$ cat src/rtl/pic_rw_control.sv
// Read/write strobe decode and ICW/OCW sequencing for an 8259A-compatible PIC.
// Bytes written by the CPU are latched while the write strobe is active and
// decoded on the edge where the write ends. The decoded configuration and
// commands are published as registered outputs.
//
// state     | meaning
// ----------+------------------------------------------------
// UNINIT    | after reset, only ICW1 is accepted
// WAIT_ICW2 | ICW1 seen, next A0=1 byte is the vector base
// WAIT_ICW3 | cascade mode, next A0=1 byte is the cascade config
// WAIT_ICW4 | ICW4 requested, next A0=1 byte is ICW4
// READY     | initialised, OCW1..OCW3 accepted
module pic_rw_control (
  input  logic       clk,
  input  logic       rst_n,
  input  logic       CS_n,
  input  logic       RD_n,
  input  logic       WR_n,
  input  logic       A0,
  input  logic [7:0] Ds_to_W_R,
  output logic       RD_flag,
  output logic       WR_flag,
  output logic       init_done,
  output logic       ltim,
  output logic       sngl,
  output logic [4:0] vector_base,
  output logic [7:0] icw3,
  output logic       aeoi,
  output logic       upm,
  output logic [7:0] imr,
  output logic       ocw2_valid,
  output logic [2:0] ocw2_cmd,
  output logic [2:0] ocw2_level,
  output logic       smm,
  output logic [1:0] rd_src
);

  typedef enum logic [2:0] {
    UNINIT    = 3'd0,
    WAIT_ICW2 = 3'd1,
    WAIT_ICW3 = 3'd2,
    WAIT_ICW4 = 3'd3,
    READY     = 3'd4
  } state_t;

  state_t     state, state_nx;
  logic       rd_act, wr_act;
  logic       commit, poll_consume;
  logic [7:0] wr_data;
  logic       wr_a0;
  logic       ic4, ic4_nx;
  logic       poll_req, poll_req_nx;
  logic       rr_sel, rr_sel_nx;
  logic       init_done_nx, ltim_nx, sngl_nx, aeoi_nx, upm_nx, smm_nx;
  logic       ocw2_valid_nx;
  logic [4:0] vector_base_nx;
  logic [7:0] icw3_nx, imr_nx;
  logic [2:0] ocw2_cmd_nx, ocw2_level_nx;

  // Both strobes low together is treated as no access at all.
  assign rd_act = ~CS_n & ~RD_n & WR_n;
  assign wr_act = ~CS_n & ~WR_n & RD_n;

  // The registered flags double as "previous edge" history for end-of-cycle detection.
  assign commit       = WR_flag & ~wr_act;
  assign poll_consume = RD_flag & ~rd_act;

  // Read source: a pending poll overrides everything, then the IMR address.
  assign rd_src = poll_req ? 2'd3 : (A0 ? 2'd2 : {1'b0, rr_sel});

  // Strobe flags and write capture.
  always_ff @(posedge clk or negedge rst_n) begin
    if (!rst_n) begin
      RD_flag <= 1'b0;
      WR_flag <= 1'b0;
      wr_data <= 8'h00;
      wr_a0   <= 1'b0;
    end else begin
      RD_flag <= rd_act;
      WR_flag <= wr_act;
      if (wr_act) begin
        wr_data <= Ds_to_W_R;
        wr_a0   <= A0;
      end
    end
  end

  // State and configuration registers.
  always_ff @(posedge clk or negedge rst_n) begin
    if (!rst_n) begin
      state       <= UNINIT;
      ic4         <= 1'b0;
      poll_req    <= 1'b0;
      rr_sel      <= 1'b0;
      init_done   <= 1'b0;
      ltim        <= 1'b0;
      sngl        <= 1'b0;
      vector_base <= 5'd0;
      icw3        <= 8'h00;
      aeoi        <= 1'b0;
      upm         <= 1'b0;
      imr         <= 8'h00;
      ocw2_valid  <= 1'b0;
      ocw2_cmd    <= 3'd0;
      ocw2_level  <= 3'd0;
      smm         <= 1'b0;
    end else begin
      state       <= state_nx;
      ic4         <= ic4_nx;
      poll_req    <= poll_req_nx;
      rr_sel      <= rr_sel_nx;
      init_done   <= init_done_nx;
      ltim        <= ltim_nx;
      sngl        <= sngl_nx;
      vector_base <= vector_base_nx;
      icw3        <= icw3_nx;
      aeoi        <= aeoi_nx;
      upm         <= upm_nx;
      imr         <= imr_nx;
      ocw2_valid  <= ocw2_valid_nx;
      ocw2_cmd    <= ocw2_cmd_nx;
      ocw2_level  <= ocw2_level_nx;
      smm         <= smm_nx;
    end
  end

  // Next-state decode of the committed byte; ICW1 is checked first so it wins everywhere.
  always_comb begin
    state_nx       = state;
    ic4_nx         = ic4;
    poll_req_nx    = poll_consume ? 1'b0 : poll_req;
    rr_sel_nx      = rr_sel;
    init_done_nx   = init_done;
    ltim_nx        = ltim;
    sngl_nx        = sngl;
    vector_base_nx = vector_base;
    icw3_nx        = icw3;
    aeoi_nx        = aeoi;
    upm_nx         = upm;
    imr_nx         = imr;
    ocw2_valid_nx  = 1'b0;
    ocw2_cmd_nx    = ocw2_cmd;
    ocw2_level_nx  = ocw2_level;
    smm_nx         = smm;

    if (commit) begin
      if (!wr_a0 && wr_data[4]) begin
        ltim_nx      = wr_data[3];
        sngl_nx      = wr_data[1];
        ic4_nx       = wr_data[0];
        imr_nx       = 8'h00;
        smm_nx       = 1'b0;
        aeoi_nx      = 1'b0;
        upm_nx       = 1'b0;
        poll_req_nx  = 1'b0;
        rr_sel_nx    = 1'b0;
        init_done_nx = 1'b0;
        state_nx     = WAIT_ICW2;
      end else begin
        case (state)
          WAIT_ICW2: begin
            if (wr_a0) begin
              vector_base_nx = wr_data[7:3];
              if (!sngl) begin
                state_nx = WAIT_ICW3;
              end else if (ic4) begin
                state_nx = WAIT_ICW4;
              end else begin
                state_nx     = READY;
                init_done_nx = 1'b1;
              end
            end
          end
          WAIT_ICW3: begin
            if (wr_a0) begin
              icw3_nx = wr_data;
              if (ic4) begin
                state_nx = WAIT_ICW4;
              end else begin
                state_nx     = READY;
                init_done_nx = 1'b1;
              end
            end
          end
          WAIT_ICW4: begin
            if (wr_a0) begin
              aeoi_nx      = wr_data[1];
              upm_nx       = wr_data[0];
              state_nx     = READY;
              init_done_nx = 1'b1;
            end
          end
          READY: begin
            if (wr_a0) begin
              imr_nx = wr_data;
            end else if (!wr_data[3]) begin
              ocw2_cmd_nx   = wr_data[7:5];
              ocw2_level_nx = wr_data[2:0];
              ocw2_valid_nx = 1'b1;
            end else begin
              if (wr_data[6]) smm_nx = wr_data[5];
              if (wr_data[1]) rr_sel_nx = wr_data[0];
              if (wr_data[2]) poll_req_nx = 1'b1;
            end
          end
          default: ;
        endcase
      end
    end
  end

endmodule
$ cat config.mk
export PLATFORM = asap7
export DESIGN_NAME = pic_rw_control
export DESIGN_NICKNAME = d
export VERILOG_FILES = /design/src/rtl/pic_rw_control.sv
export SDC_FILE = /design/constraint.sdc
export NUM_CORES = 1
export LEC_CHECK = 0
export BUFFER_PORTS_ARGS = -buffer_cell BUFx4_ASAP7_75t_R
export CORE_MARGIN = 1.2
export CORE_UTILIZATION = 35
export CORNER = TC
export CTS_CLUSTER_SIZE = 8
export DETAILED_ROUTE_END_ITERATION = 12
export PLACE_DENSITY = 0.57
export SLEW_MARGIN = 20
export SYNTH_ARGS = -nofsm -noshare
export SYNTH_HDL_FRONTEND = slang
export SYNTH_SLANG_ARGS = --single-unit
export TNS_END_PERCENT = 20
$ cat constraint.sdc
# times in ps, capacitances in fF
create_clock -name clk -period 330 [get_ports clk]
set_input_delay 99 -clock clk [delete_from_list [all_inputs] [get_ports clk]]
set_output_delay 99 -clock clk [all_outputs]
set_load 3 [all_outputs]
==> results of run 1 <==
==> flip-flops by register name, indices dropped and copies added (netlist names), 3 cells and up <==
signal	flops
icw3	8
imr	8
wr_data	8
vector_base	5
ocw2_cmd	3
ocw2_level	3
state	3
==> metal layers <==
layer	track usage	wire, µm
M6	0	0
M5	0.0225	31
M3	0.108	347
M4	0.0187	49
M2	0.127	294
M7	0	0
==> cell families after synthesis <==
family	count (synthesis)	share of synthesized area
AO/OA/AOI/OAI	67	0.201
other	1	0.00121
flip-flops	51	0.534
buffers and inverters	64	0.0999
AND/OR/NAND/NOR	60	0.164
==> cells in the final DEF (no fill, tap or decap), drive strengths merged <==
| master | n |
|---|---|
| OA211 | 2 |
| AO32 | 3 |
| OA33 | 4 |
| TIEHI | 51 |
| OA22 | 1 |
| NAND2 | 27 |
| OA21 | 30 |
| AND5 | 2 |
| OR2 | 3 |
| INV | 52 |
| OR3 | 1 |
| AND2 | 6 |
| OR5 | 2 |
| OAI21 | 4 |
| BUF | 63 |
| OR4 | 1 |
| AOI211 | 2 |
| AOI21 | 4 |
| AND3 | 5 |
| AO221 | 2 |
| NOR2 | 10 |
| AND4 | 2 |
| AO21 | 15 |
| NOR3 | 1 |
| DFFASRHQN | 51 |
==> power by group <==
group / internal, W / switching [W]
sequential: 0.000212 / 0.0000395
combinational: 0.000131 / 0.000125
clock: 0.0000198 / 0.0000542
total: 0.000363 / 0.000219
==> stage by stage <==
| step | power, W | cells | setup WS (ps) | cell area [µm²] |
|---|---|---|---|---|
| 2_1_floorplan | 0.000428 | 293 | 51.9 | 38.4 |
| 3_3_place_gp | 0.000515 | 411 | 20.9 | 44.9 |
| 3_5_place_dp | 0.000517 | 411 | 17.9 | 44.9 |
| 4_1_cts | 0.000589 | 418 | 31.4 | 45.4 |
| 5_1_grt | 0.000608 | 418 | 25.0 | 45.4 |
| 6_report | 0.000582 | 418 | 33.1 | 45.4 |
==> cell type report <==
class | instances | area (µm²)
Multi-Input combinational cell | 127 | 13.2
Sequential cell | 51 | 19.3
Clock buffer | 6 | 0.437
Tie cell | 51 | 2.23
Clock inverter | 1 | 0.0729
Timing Repair Buffer | 57 | 5.73
Inverter | 51 | 2.27
Fill cell | 568 | 55.4
Tap cell | 74 | 2.16
==> worst paths after layout <==
| kind | startpoint | end | slack (ps) |
|---|---|---|---|
| worst max-delay path | poll_req$_DFF_PN0_ | rd_src[1] | 33 |
| worst min-delay path | rst_n | aeoi$_DFFE_PN0P_ | 56 |
| worst max register to register | state[2]$_DFFE_PN0P_ | rr_sel$_DFFE_PN0P_ | 59 |
| worst min register to register | rr_sel$_DFFE_PN0P_ | rr_sel$_DFFE_PN0P_ | 64 |
| max in group asynchronous | rst_n | ocw2_level[1]$_DFFE_PN0P_ | 235 |
| min in group clk | Ds_to_W_R[2] | wr_data[2]$_DFFE_PN0P_ | 61 |
==> qor.txt, run 1 <==
Critical path required time -> 231 ps
Most numerous cell in the Yosys netlist -> DFFASRHQNx1
Clock Pin Slew Worst Setup and Hold Paths -> 42 ps
Worst-Margin Slew -> 129 ps
Via density -> 5.79
Yosys top cell by area -> DFFASRHQNx1
Routed via count -> 2422
Post-synth top cells -> 51 x DFFASRHQNx1, 48 x INVx1, 30 x OA21x2, 27 x NAND2x1, 15 x AO21x1
Flop and latch count out of synthesis -> 51
Final nets -> 358
Top post-synthesis cells by area -> DFFASRHQNx1 53%, OA21x2 8.5%, NAND2x1 6.5%, INVx1 5.8%, AO21x1 3.6%
Slew Limit Fails -> 0
Post-synth top area share -> 0.534
Slowest CP cell -> DFFASRHQNx1
Final Skew -> 5.83 ps
Worst Hold Class -> in2async
Post-synthesis cell type count -> 30
Ports -> 52
Hold buffer count at CTS -> 0
Die H -> 12.6 µm
First DRT Iteration DRCs -> 54
Area grow syn2layout -> 25.5%
Final ANT Viol Nets -> 0
Fmax -> 3370 MHz
Row count -> 37
FFs w/ async S/R, synth -> 1.00
Peak supply drop -> 3540 µV
GRT Total Usage -> 0.0563
Clk sink count -> 51
Setup CP Type -> reg2out
ANT cells -> 0
Vias in the first global route -> 2365
Slowest stage delay, CP -> 73 ps
Fin Setup TNS -> 0 ps
CTS resizes -> 0
Yosys warnings -> 1
Post-synth top flop -> DFFASRHQNx1
Slew Limit Headroom -> 0.597
Port bufs -> 51
Die footprint -> 158 µm²
Starting Density -> 0.359
Crit. End Element -> primary output
Final Util -> 0.450
CTS tree -> built
Remaining Overflow, GRT -> 0
Crit path cell chain -> INVx1 > OR2x2 > BUFx4
Syn avg cell area -> 0.149 µm²
Fraction of layout cells with a size suffix above 1 -> 0.334
Largest net degree at the start of global routing -> 52
Max cap viols -> 0
Synthesized area -> 36.2 µm²
Routed len/inst -> 1.73 µm
Tmin final -> 297 ps
Detailed Place HPWL -> 543 µm
Pleak -> 33.4 nW
Worst path arrival time -> 198 ps
Placer Congestion -> 0.522
Pwr/cell area -> 12800 nW/µm²
Die width -> 12.6 µm
Register area share after synthesis -> 0.534
WP buf/inv -> 2
Instance count of the mapped netlist -> 243
DRT Pass-1 Iters -> 2
Core Box Area -> 101 µm²
Critical path depth -> 3
Remaining DRCs -> 0
Crit path max fanout -> 2
Num CTS Buffers -> 5
Min Hold Slack -> 56.5 ps
R2R depth -> 5
Clock Latency Late Sink -> 57 ps
Status -> finished clean
Total Wirelength -> 722 µm
Delay-heaviest family, CP -> flip-flops
CP Launch Type -> register
First-pass GRT wire length -> 1160 µm
H-tree levels -> 2
Clk buf depth -> 2
Setup violations, final -> 0
Fin. Hold Viols -> 0
Unrepaired setup endpoints after global routing -> no
Root Buffer -> BUFx2
Fin crit share -> 0.900
Postcts setup bufs -> 0
(Power assumes the default switching activity.)
==> run 2, diff against run 1 <==
--- a/config.mk
+++ b/config.mk
@@ -5,8 +5,8 @@
 export SDC_FILE = /design/constraint.sdc
 export NUM_CORES = 1
 export LEC_CHECK = 0
+export ABC_AREA = 1
 export BUFFER_PORTS_ARGS = -buffer_cell BUFx4_ASAP7_75t_R
-export CORE_MARGIN = 1.2
 export CORE_UTILIZATION = 35
 export CORNER = TC
 export CTS_CLUSTER_SIZE = 8
@@ -16,4 +16,3 @@
 export SYNTH_ARGS = -nofsm -noshare
 export SYNTH_HDL_FRONTEND = slang
 export SYNTH_SLANG_ARGS = --single-unit
-export TNS_END_PERCENT = 20
==> run 2 against run 1 <==
Net effect: synthesized area rose by 5.6%; first-iteration DRC count up 43%; sequential power increased by 21%; critical path type unchanged; die area fell by 1.9%; combinational power increased by 32%; clock power up 20%; design area up 5.6%; wire length rose by 0.28%; critical endpoint is now rd_src[0]; critical path depth is the same; power increased by 26%.
==> qor.txt, run 2 <==
Synthesized area -> 38.2 µm²
Register area share after synthesis -> 0.506
Setup slack after layout -> 31.5 ps
Die H -> 12.5 µm
Via density -> 5.65
Filler cells -> 596
GRT Total Usage -> 0.0598
Post-synthesis cell type count -> 24
Root Buffer -> BUFx2
Sequential Power Share -> 0.418
Vias in the first global route -> 2430
Max cap viols -> 0
Crit path max fanout -> 2
Crit path cell chain -> INVx1 > AO21x1 > BUFx4
Reg2reg setup slack -> 46 ps
CP Launch Type -> register
Fmax -> 3350 MHz
Critical Path Source -> poll_req$_DFF_PN0_
Worst Hold Class -> in2async
Yosys warnings -> 1
Remaining Overflow, GRT -> 0
Pleak -> 33.3 nW
Total Wirelength -> 724 µm
Setup CP Type -> reg2out
Num CTS Buffers -> 5
Int Power -> 0.000439 W
Clk buf depth -> 2
Biggest regs -> icw3: 8 flops, imr: 8 flops, wr_data: 8 flops
Most numerous cell in the Yosys netlist -> DFFASRHQNx1
Starting Density -> 0.358
Final nets -> 386
Fin Setup TNS -> 0 ps
Clk sink count -> 51
Worst-Margin Slew -> 129 ps
Fin. Hold Viols -> 0
Detailed Place HPWL -> 558 µm
First DRT Iteration DRCs -> 77
Clock Power Share -> 0.121
Slowest stage delay, CP -> 70 ps
End point of the critical path -> rd_src[0]
Slowest CP cell -> DFFASRHQNx1
Final Skew -> 6.19 ps
Fin crit share -> 0.905
Design Area, Final -> 48.0 µm²
WP buf/inv -> 2
Final ANT Viol Nets -> 0
CTS tree -> built
Post-synth top area share -> 0.506
Fraction of layout cells with a size suffix above 1 -> 0.228
Min Hold Slack -> 53.1 ps
Postcts setup bufs -> 0
Critical path required time -> 231 ps
Routed len/inst -> 1.61 µm
DP Worst Slack -> 8.80 ps
Worst path arrival time -> 200 ps
Setup violations, final -> 0
Commonest non-fill, non-tap cells in the layout -> 51 x DFFASRHQNx1, 51 x TIEHIx1, 51 x BUFx4
Crit. End Element -> primary output
Peak supply drop -> 4350 µV
Ports -> 52
First-pass GRT wire length -> 1170 µm
Placed Area -> 47.3 µm²
Area grow syn2layout -> 25.5%
Hold buffer count at CTS -> 0
Die width -> 12.5 µm
Combinational share of power -> 0.461
Die footprint -> 155 µm²
Core Box Area -> 107 µm²
Clock Latency Late Sink -> 59 ps
Final Util -> 0.449
Syn avg cell area -> 0.141 µm²
Pwr/cell area -> 15300 nW/µm²
Status -> finished clean
Multi-input logic area -> 15.2 µm²
Placer Congestion -> 0.548
Post-synth top flop -> DFFASRHQNx1
Largest net degree at the start of global routing -> 52
Psw -> 0.000294 W
Storage cell area -> 19.3 µm²
Delay-heaviest family, CP -> flip-flops
Slew Limit Fails -> 0
R2R depth -> 6
Critical path depth -> 3
ANT cells -> 0
Instance count of the mapped netlist -> 271
Top post-synthesis cells by area -> DFFASRHQNx1 51%, OAI21x1 7.0%, NAND2x1 6.6%, NOR2x1 5.9%, INVx1 5.5%
Flop and latch count out of synthesis -> 51
Unrepaired setup endpoints after global routing -> no
DRT Pass-1 Iters -> 2
Clock Pin Slew Worst Setup and Hold Paths -> 46 ps
CTS resizes -> 0
Routed via count -> 2537
FFs w/ async S/R, synth -> 1.00
Net Sw Frac -> 0.401
Reg2reg end -> ocw2_cmd[0]$_DFFE_PN0P_
Yosys top cell by area -> DFFASRHQNx1
Post-synth top cells -> 51 x DFFASRHQNx1, 48 x INVx1, 29 x NAND2x1, 26 x NOR2x1
Remaining DRCs -> 0
Tmin final -> 299 ps
H-tree levels -> 2
Row count -> 38
Port bufs -> 51
RR Startpoint -> state[0]$_DFFE_PN0P_
Slew Limit Headroom -> 0.598
run 2: area by class of cell:
cell class | count | share of cell area
clock inverters | 2 | 0.00395
inverters | 54 | 0.0523
multi-input cells | 152 | 0.316
flip-flops and latches | 51 | 0.403
well taps | 76 | 0.0462
clock buffers | 6 | 0.0112
tie cells | 51 | 0.0465
repair buffers | 57 | 0.121
run 2: layer usage:
layer | vias up | GRT usage | wire length [µm]
M4 | 30 | 0.0261 | 61
M6 | 0 | 0 | 0
M7 | - | 0 | 0
M1 | 1000 | - | -
M5 | 0 | 0.0199 | 29
M3 | 112 | 0.114 | 340
M2 | 1395 | 0.135 | 292
run 2: stage by stage:
| stage | power, W | instances |
|---|---|---|
| after floorplan | 0.000535 | 321 |
| after global placement | 0.000653 | 441 |
| after detailed placement | 0.000654 | 441 |
| after CTS | 0.000741 | 449 |
| after global routing | 0.000764 | 449 |
| final | 0.000733 | 449 |
run 2: logic make-up after synthesis:
family          synth area share
flops                      0.506
compound gates             0.165
other cells              0.00114
simple gates               0.232
buf+inv                   0.0965
run 2: worst min path at each step:
stage / to / startpoint / slack (ps)
after global placement: vector_base[4]$_DFFE_PN0P_ / vector_base[4]$_DFFE_PN0P_ / 56
after floorplan: icw3[0]$_DFFE_PN0P_ / icw3[0]$_DFFE_PN0P_ / 55
after global routing: wr_data[7]$_DFFE_PN0P_ / Ds_to_W_R[7] / 49
after detailed placement: vector_base[0]$_DFFE_PN0P_ / vector_base[0]$_DFFE_PN0P_ / 57
after CTS: aeoi$_DFFE_PN0P_ / aeoi$_DFFE_PN0P_ / 54
final: imr[0]$_DFFE_PN0P_ / rst_n / 53
run 2: power groups by stage:
stage	registers, W	clock network (W)	logic [W]
3_3_place_gp	0.000314	0	0.000339
2_1_floorplan	0.000301	0	0.000235
5_1_grt	0.000312	0.0000973	0.000355
4_1_cts	0.000307	0.0000918	0.000342
3_5_place_dp	0.000314	0	0.000340
6_report	0.000306	0.0000886	0.000338
==> run 3, diff against run 2 <==
--- a/config.mk
+++ b/config.mk
@@ -7,11 +7,12 @@
 export LEC_CHECK = 0
 export ABC_AREA = 1
 export BUFFER_PORTS_ARGS = -buffer_cell BUFx4_ASAP7_75t_R
-export CORE_UTILIZATION = 35
+export CORE_MARGIN = 0.75
+export CORE_UTILIZATION = 45
 export CORNER = TC
 export CTS_CLUSTER_SIZE = 8
 export DETAILED_ROUTE_END_ITERATION = 12
-export PLACE_DENSITY = 0.57
+export PLACE_DENSITY = 0.69
 export SLEW_MARGIN = 20
 export SYNTH_ARGS = -nofsm -noshare
 export SYNTH_HDL_FRONTEND = slang
==> run 3 against run 2 <==
Net effect: non-clock buffer count is 2 lower; power is 1.1% higher; critical path type is now reg2reg; final cell count is 2.7% lower; global-route usage is 1.9 points higher.
==> qor.txt, run 3 (synthesis results as in run 2) <==
Status -> finished clean
Fmax -> 3320 MHz
Storage cell area -> 19.3 µm²
Clock Latency Late Sink -> 59 ps
Ports -> 52
Routed via count -> 2582
Multi-input logic area -> 15.2 µm²
Setup CP Type -> reg2reg
Final Skew -> 7.07 ps
Pwr/cell area -> 15600 nW/µm²
Unrepaired setup endpoints after global routing -> no
Worst Hold Class -> reg2reg
Slowest CP cell -> DFFASRHQNx1
Routed len/inst -> 1.60 µm
Postcts setup bufs -> 0
Final std cells w/o fill -> 437
Via density -> 5.91
Power, Total -> 0.000741 W
Vias in the first global route -> 2341
Crit path cell chain -> NOR2x2 > INVx4 > AND3x2 > NAND2x2 > NAND2x1 > OAI21x1
Slew Limit Fails -> 0
Die footprint -> 115 µm²
Core Box Area -> 81.8 µm²
Crit. End Element -> register
Critical path depth -> 6
Max cap viols -> 0
GRT Total Usage -> 0.0784
R2R depth -> 6
DRT Pass-1 Iters -> 2
Hold buffer count at CTS -> 0
Die H -> 10.7 µm
CTS tree -> built
Placer Congestion -> 0.556
Num CTS Buffers -> 5
M4 wire length -> 47 µm
Worst-Margin Slew -> 129 ps
Largest net degree at the start of global routing -> 52
Setup violations, final -> 0
Row count -> 33
Pleak -> 33.2 nW
Fin Setup TNS -> 0 ps
Final Util -> 0.582
Placed Cells -> 429
Delay-heaviest family, CP -> simple AND/OR/NAND/NOR gates
H-tree levels -> 2
Tmin final -> 301 ps
Detailed Place HPWL -> 521 µm
Clk buf depth -> 2
ANT cells -> 0
Worst hold path cell count -> 1
Final ANT Viol Nets -> 0
Port bufs -> 51
Clock Pin Slew Worst Setup and Hold Paths -> 46 ps
Final nets -> 384
Filler cells -> 483
Remaining DRCs -> 0
M3 wire length -> 333 µm
Total Wirelength -> 698 µm
Biggest regs -> icw3: 8 flops, imr: 8 flops, wr_data: 8 flops
Peak supply drop -> 3500 µV
Fin crit share -> 0.912
Reg2reg setup slack -> 29 ps
CP Launch Type -> register
First DRT Iteration DRCs -> 24
Remaining Overflow, GRT -> 0
Starting Density -> 0.468
Root Buffer -> BUFx2
Fin. Hold Viols -> 0
Die width -> 10.7 µm
Worst path arrival time -> 340 ps
Wire length on M2 -> 293 µm
Fraction of layout cells with a size suffix above 1 -> 0.224
Area grow syn2layout -> 24.5%
Slew Limit Headroom -> 0.597
First-pass GRT wire length -> 1130 µm
Clk sink count -> 51
Slowest stage delay, CP -> 99 ps
WP buf/inv -> 1
Crit path max fanout -> 14
CTS resizes -> 0
Commonest non-fill, non-tap cells in the layout -> 51 x DFFASRHQNx1, 51 x TIEHIx1, 51 x BUFx4
Critical path required time -> 369 ps
==> run 3: changes by cell type in the layout (fill, tap and decap cells not counted) <==
cell,previous run,this run
INVx4,3,2
INVx5,1,0
BUFx3,5,3
BUFx10,0,1
INVx3,0,1
==> run 3: power by group <==
part / leakage (nW) / internal (W) / switching, W
Combinational: 23.6 / 0.000159 / 0.000176
Sequential: 8.67 / 0.000251 / 0.0000586
Clock: 0.964 / 0.0000396 / 0.0000579
Total: 33.2 / 0.000449 / 0.000292
==> run 3: final cells by class <==
class / count / share of cell area
inverters: 54 / 0.0527
tie cells: 51 / 0.0469
well taps: 66 / 0.0404
multi-input cells: 152 / 0.319
clock buffers: 7 / 0.0156
repair buffers: 55 / 0.118
clock inverters: 1 / 0.00153
flip-flops and latches: 51 / 0.406
==> run 3: worst paths after layout <==
path,from,endpoint
min,aeoi$_DFFE_PN0P_,aeoi$_DFFE_PN0P_
max reg2reg,wr_data[4]$_DFFE_PN0P_,ocw2_level[0]$_DFFE_PN0P_
max in group asynchronous,rst_n,vector_base[4]$_DFFE_PN0P_
min reg2reg,aeoi$_DFFE_PN0P_,aeoi$_DFFE_PN0P_
min in group asynchronous,rst_n,imr[1]$_DFFE_PN0P_
max,wr_data[4]$_DFFE_PN0P_,ocw2_level[0]$_DFFE_PN0P_
==> run 3: through the flow <==
step                area (µm²)  hold WS (ps)  setup WS [ps]
floorplan                 40.4          54.8           62.0
global placement          46.8          56.6           23.9
detailed placement        46.8          56.7           21.3
CTS                       47.6          54.7           28.0
global route              47.6          55.1           17.9
finish                    47.6          53.7           29.1
==> run 3: layer usage <==
layer,track usage,part of all wire,vias to the layer above
M1,-,-,996
M2,0.191,0.42,1425
M3,0.152,0.48,132
M6,0,0,0
M7,0,0,-
M4,0.0209,0.067,29
M5,0.0207,0.033,0
